**src/rtl/snitch_icache_tag_ctrl.sv**
```systemverilog
// Instruction-cache tag controller.
// Drives the single-port tag SRAM for refill writes and lookups, compares the
// returned tags for hit/way/error, and runs the invalidation sweep after reset
// and on flush.
// Ports:
//   clk_i, rst_ni                  clock, synchronous active-low reset
//   flush_i / busy_o               invalidate-all request / sweep in progress
//   lookup_req_i/gnt_o/addr_i/tag_i      lookup request channel
//   lookup_valid_o/ready_i/hit_o/way_o/error_o  lookup response channel
//   write_req_i/gnt_o/addr_i/way_i/tag_i/error_i refill tag write channel
//   sram_req_o/write_o/addr_o/wdata_o/be_o/rdata_i tag SRAM port (1-cycle read)

package snitch_icache_pkg;
  typedef struct packed {
    int unsigned LINE_COUNT;
    int unsigned WAY_COUNT;
    int unsigned TAG_WIDTH;
    int unsigned COUNT_ALIGN;
  } config_t;
endpackage

module snitch_icache_tag_ctrl #(
  parameter snitch_icache_pkg::config_t CFG = '0,
  localparam int unsigned WAYS  = (CFG.WAY_COUNT > 0) ? CFG.WAY_COUNT : 1,
  localparam int unsigned TW    = (CFG.TAG_WIDTH > 0) ? CFG.TAG_WIDTH : 1,
  localparam int unsigned LINES = (CFG.LINE_COUNT > 0) ? CFG.LINE_COUNT : 1,
  localparam int unsigned CA    = (CFG.COUNT_ALIGN > 0) ? CFG.COUNT_ALIGN : 1,
  localparam int unsigned WAYW  = (WAYS > 1) ? $clog2(WAYS) : 1,
  localparam int unsigned EW    = TW + 2,
  localparam int unsigned DW    = WAYS * EW
) (
  input  logic            clk_i,
  input  logic            rst_ni,
  input  logic            flush_i,
  output logic            busy_o,
  input  logic            lookup_req_i,
  output logic            lookup_gnt_o,
  input  logic [CA-1:0]   lookup_addr_i,
  input  logic [TW-1:0]   lookup_tag_i,
  output logic            lookup_valid_o,
  input  logic            lookup_ready_i,
  output logic            lookup_hit_o,
  output logic [WAYS-1:0] lookup_way_o,
  output logic            lookup_error_o,
  input  logic            write_req_i,
  output logic            write_gnt_o,
  input  logic [CA-1:0]   write_addr_i,
  input  logic [WAYW-1:0] write_way_i,
  input  logic [TW-1:0]   write_tag_i,
  input  logic            write_error_i,
  output logic            sram_req_o,
  output logic            sram_write_o,
  output logic [CA-1:0]   sram_addr_o,
  output logic [DW-1:0]   sram_wdata_o,
  output logic [WAYS-1:0] sram_be_o,
  input  logic [DW-1:0]   sram_rdata_i
);

  localparam logic [CA-1:0] LAST_LINE = CA'(LINES - 1);

  typedef enum logic {INIT, IDLE} state_e;

  state_e          state_q, state_d;
  logic [CA-1:0]   cnt_q, cnt_d;
  logic            rsp_valid_q, rsp_held_q;
  logic [TW-1:0]   tag_q;
  logic            hit_q, error_q;
  logic [WAYS-1:0] way_q;

  logic            flush_start, lookup_fire;
  logic            cmp_hit, cmp_error;
  logic [WAYS-1:0] cmp_way;
  logic [EW-1:0]   entry;

  // Tag compare on the read data; ascending scan keeps the lowest matching way.
  always_comb begin
    cmp_hit   = 1'b0;
    cmp_way   = '0;
    cmp_error = 1'b0;
    entry     = '0;
    for (int unsigned w = 0; w < WAYS; w++) begin
      entry = sram_rdata_i[w*EW +: EW];
      if (!cmp_hit && entry[EW-1] && (entry[TW-1:0] == tag_q)) begin
        cmp_hit    = 1'b1;
        cmp_way[w] = 1'b1;
        cmp_error  = entry[TW];
      end
    end
  end

  // Next state, grants and SRAM command.
  always_comb begin
    state_d      = state_q;
    cnt_d        = cnt_q;
    busy_o       = 1'b1;
    write_gnt_o  = 1'b0;
    lookup_gnt_o = 1'b0;
    sram_req_o   = 1'b0;
    sram_write_o = 1'b0;
    sram_addr_o  = '0;
    sram_wdata_o = '0;
    sram_be_o    = '0;
    flush_start  = 1'b0;
    lookup_fire  = 1'b0;
    if (rst_ni) begin
      unique case (state_q)
        INIT: begin
          sram_req_o   = 1'b1;
          sram_write_o = 1'b1;
          sram_addr_o  = cnt_q;
          sram_be_o    = '1;
          if (cnt_q == LAST_LINE) begin
            state_d = IDLE;
            cnt_d   = '0;
          end else begin
            cnt_d = cnt_q + CA'(1);
          end
        end
        IDLE: begin
          busy_o = 1'b0;
          // A flush may only start once no response is left outstanding.
          flush_start  = flush_i && (!rsp_valid_q || lookup_ready_i);
          write_gnt_o  = !flush_start;
          lookup_gnt_o = !write_req_i && !flush_start && (!rsp_valid_q || lookup_ready_i);
          if (flush_start) begin
            state_d = INIT;
            cnt_d   = '0;
          end else if (write_req_i) begin
            sram_req_o   = 1'b1;
            sram_write_o = 1'b1;
            sram_addr_o  = write_addr_i;
            sram_wdata_o = {WAYS{{1'b1, write_error_i, write_tag_i}}};
            sram_be_o    = WAYS'(1) << write_way_i;
          end else if (lookup_req_i && lookup_gnt_o) begin
            lookup_fire = 1'b1;
            sram_req_o  = 1'b1;
            sram_addr_o = lookup_addr_i;
          end
        end
        default: state_d = INIT;
      endcase
    end
  end

  // State, sweep counter and response tracking.
  always_ff @(posedge clk_i) begin
    if (!rst_ni) begin
      state_q     <= INIT;
      cnt_q       <= '0;
      rsp_valid_q <= 1'b0;
      rsp_held_q  <= 1'b0;
      tag_q       <= '0;
      hit_q       <= 1'b0;
      way_q       <= '0;
      error_q     <= 1'b0;
    end else begin
      state_q     <= state_d;
      cnt_q       <= cnt_d;
      rsp_valid_q <= lookup_fire || (rsp_valid_q && !lookup_ready_i);
      rsp_held_q  <= rsp_valid_q && !lookup_ready_i;
      if (lookup_fire) tag_q <= lookup_tag_i;
      // Read data is only valid for one cycle, so a stalled result is frozen here.
      if (rsp_valid_q && !lookup_ready_i && !rsp_held_q) begin
        hit_q   <= cmp_hit;
        way_q   <= cmp_way;
        error_q <= cmp_error;
      end
    end
  end

  assign lookup_valid_o = rst_ni && rsp_valid_q;
  assign lookup_hit_o   = rsp_held_q ? hit_q   : cmp_hit;
  assign lookup_way_o   = rsp_held_q ? way_q   : cmp_way;
  assign lookup_error_o = rsp_held_q ? error_q : cmp_error;

endmodule

```
**config.mk**
```make
export PLATFORM = ihp-sg13g2
export DESIGN_NAME = snitch_icache_tag_ctrl
export DESIGN_NICKNAME = d
export VERILOG_FILES = /design/src/rtl/snitch_icache_tag_ctrl.sv
export SDC_FILE = /design/constraint.sdc
export NUM_CORES = 1
export LEC_CHECK = 0
export CAP_MARGIN = 25
export CORE_AREA = 35 35 98 101
export DETAILED_ROUTE_END_ITERATION = 7
export DIE_AREA = 0 0 133 136
export DONT_BUFFER_PORTS = 1
export SYNTH_ARGS = -nofsm -noshare
export SYNTH_HDL_FRONTEND = slang
export SYNTH_SLANG_ARGS = --single-unit
export TNS_END_PERCENT = 100
```
**constraint.sdc**
```tcl
create_clock -name clk_i -period 2.4 [get_ports clk_i]
set_clock_uncertainty 0.15 [all_clocks]
set_input_delay 0.24 -clock clk_i [delete_from_list [all_inputs] [get_ports clk_i]]
set_output_delay 0.24 -clock clk_i [all_outputs]
set_load 0.01 [all_outputs]
```
==> results.txt <==
synth warn -> 1
commonest non-fill, non-tap cells in the layout -> 7 x and2_1, 6 x nand2_1, 6 x dfrbpq_1, 6 x tiehi, 5 x o21ai_1
Least-Margin Pin Slew -> 293.3 ps
GR Util All Layers -> 0.01594
overall power -> 196.9 uW
RSZ-0062 raised after global routing -> no
CP max stage cell -> dfrbpq_1
Crit Path Max Fanout -> 5
Row Count -> 16
Ant. Diodes -> 0
Netlist cell types -> 19
Layout fillers -> 281
Setup CP Type -> reg -> out
initial antenna violation count -> 0
Inserted Clock Buffers -> 3
Seq/Total Area, Yosys -> 0.4241
area delta synth->final -> 4.712%
Mean Syn Cell Area -> 15.07 sq um
minimum clock period -> 1489 ps
final WL -> 2030 um
via count -> 289
Final nets -> 69
I/O pins -> 29
fin area -> 725.8 sq um
Most used DFF post-synth -> dfrbpq_1
PortBufs -> 0
die area -> 18090 sq um
ratio of cells with drive above 1 in the final layout -> 0.1154
TritonCTS clock tree -> built
Clk Latency, worst-skew pair -> 140 ps
Final Util -> 0.1908
PwrDens -> 271.3 nW/um^2
endpoints failing hold -> 0
H-tree levels -> 1
synthesized cell area -> 693.1 sq um
total core area -> 3803 sq um
worst vdd ir -> 1460 uV
clock sink total -> 6
average wire per standard cell -> 39.04 um
Tapcells -> 0
post-CTS sizing -> 0
pins over their fanout limit -> 0
post-route antenna net violation count -> 0
First-pass DRT Iterations -> 4
Post-CTS Setup Repair Bufs -> 0
Crit path buffers/inverters -> 1
final setup vio count -> 0
Routability Congestion -> 0.5573
die width -> 133 um
CP max stage delay -> 200 ps
first-pass GRT wire length -> 2743 um
register bit total from synthesis -> 6
DRC -> 0
Static Leak -> 0.1930 uW
remaining global-route overflow -> 0
final setup TNS -> 0 ps
DP Area -> 698.5 sq um
Startpoint Class -> flip-flop
CTS Hold Buffers Added -> 0
Die Span Y -> 136 um
largest net degree at the start of global routing -> 11
HPWL Detailed -> 1880 um
GR peak layer -> Metal3
Worst-path clk slew -> 30 ps
Final Max Slew Viols -> 0
Starting Density -> 0.1823
worst setup margin -> 911.4 ps
number of global-route vias before repair -> 338
CTS max path bufs -> 2
status -> complete, no violations
commonest non-fill, non-tap cell in the layout -> and2_1
pre-CTS setup slack -> 963.4 ps
Worst Hold Class -> in -> reg
# Max-Cap Violations -> 0
fin crit share -> 0.6203
crit path cell chain -> nand2_2 -> a21oi_1 -> nand2_1 -> inv_1 -> and2_1
Metal3 Usage GRT -> 0.03361
Worst setup EP type -> output port
Rel. slew slack -> 0.8830
WP data required -> 2010 ps
1st-iter DRT viols -> 5
Syn Inst Count -> 46
CP top delay family -> simple AND/OR/NAND/NOR gates
Metal4 Use GR -> 0
Root Buffer -> buf_2
GR Util Metal2 -> 0.02941
Critical Path AT -> 1100 ps
FMAX -> 0.6718 GHz
DR vias/cell -> 5.558
==> sequential cells by signal, indices dropped and copies added, names as in the netlist <==
name	flops
state_q	1
rsp_valid_q	1
way_q	1
error_q	1
rsp_held_q	1
tag_q	1
==> through the flow <==
step	hold WS, ps	cells
final	39.21	52
after global routing	44.05	52
after CTS	40.86	52
after detailed placement	138.3	49
after global placement	133.0	49
after floorplan	122.2	51
==> cell families after synthesis <==
group	Yosys count	share of synthesized area
buf+inv	4	0.06021
mux	2	0.05236
other cells	1	0.01047
flops	6	0.4241
xor+xnor	1	0.02094
compound gates	7	0.09686
simple gates	25	0.3351
==> cell usage after synthesis, types with 2 or more instances <==
library cell,count,share of area
and2_1,7,0.092
nand2_1,6,0.063
nand3_1,4,0.052
nand2b_1,2,0.026
inv_1,2,0.016
dfrbpq_1,6,0.42
mux2_1,2,0.052
o21ai_1,5,0.065
nand2_2,2,0.031
==> area by class of cell <==
| type | count | area, sq um | share of cell area |
|---|---|---|---|
| Multi-Input combinational cell | 35 | 350.2 | 0.4825 |
| Sequential cell | 6 | 293.9 | 0.4050 |
| Tie cell | 6 | 43.55 | 0.06000 |
| Clock buffer | 3 | 27.22 | 0.03750 |
| Inverter | 2 | 10.89 | 0.01500 |
==> per-layer routing <==
metal   wire [um]  vias up
Metal1          -      163
Metal2        883      126
Metal3       1147        0
Metal4          0        0
Metal5          0        -
==> power by group <==
group	internal, uW	total [uW]	switching, uW
clock	24.5	44.3	19.6
sequential	137	138	0.919
combinational	4.88	14.5	9.61
total	167	197	30.1
==> worst paths after layout <==
check        slack, ps  depth (start not counted)               to     from
min reg2reg        150                          2          error_q  error_q
max reg2reg       1290                          4            tag_q  state_q
max                910                          5  sram_wdata_o[1]  state_q
min                 40                          1          state_q   rst_ni
(Power assumes the default switching activity.)
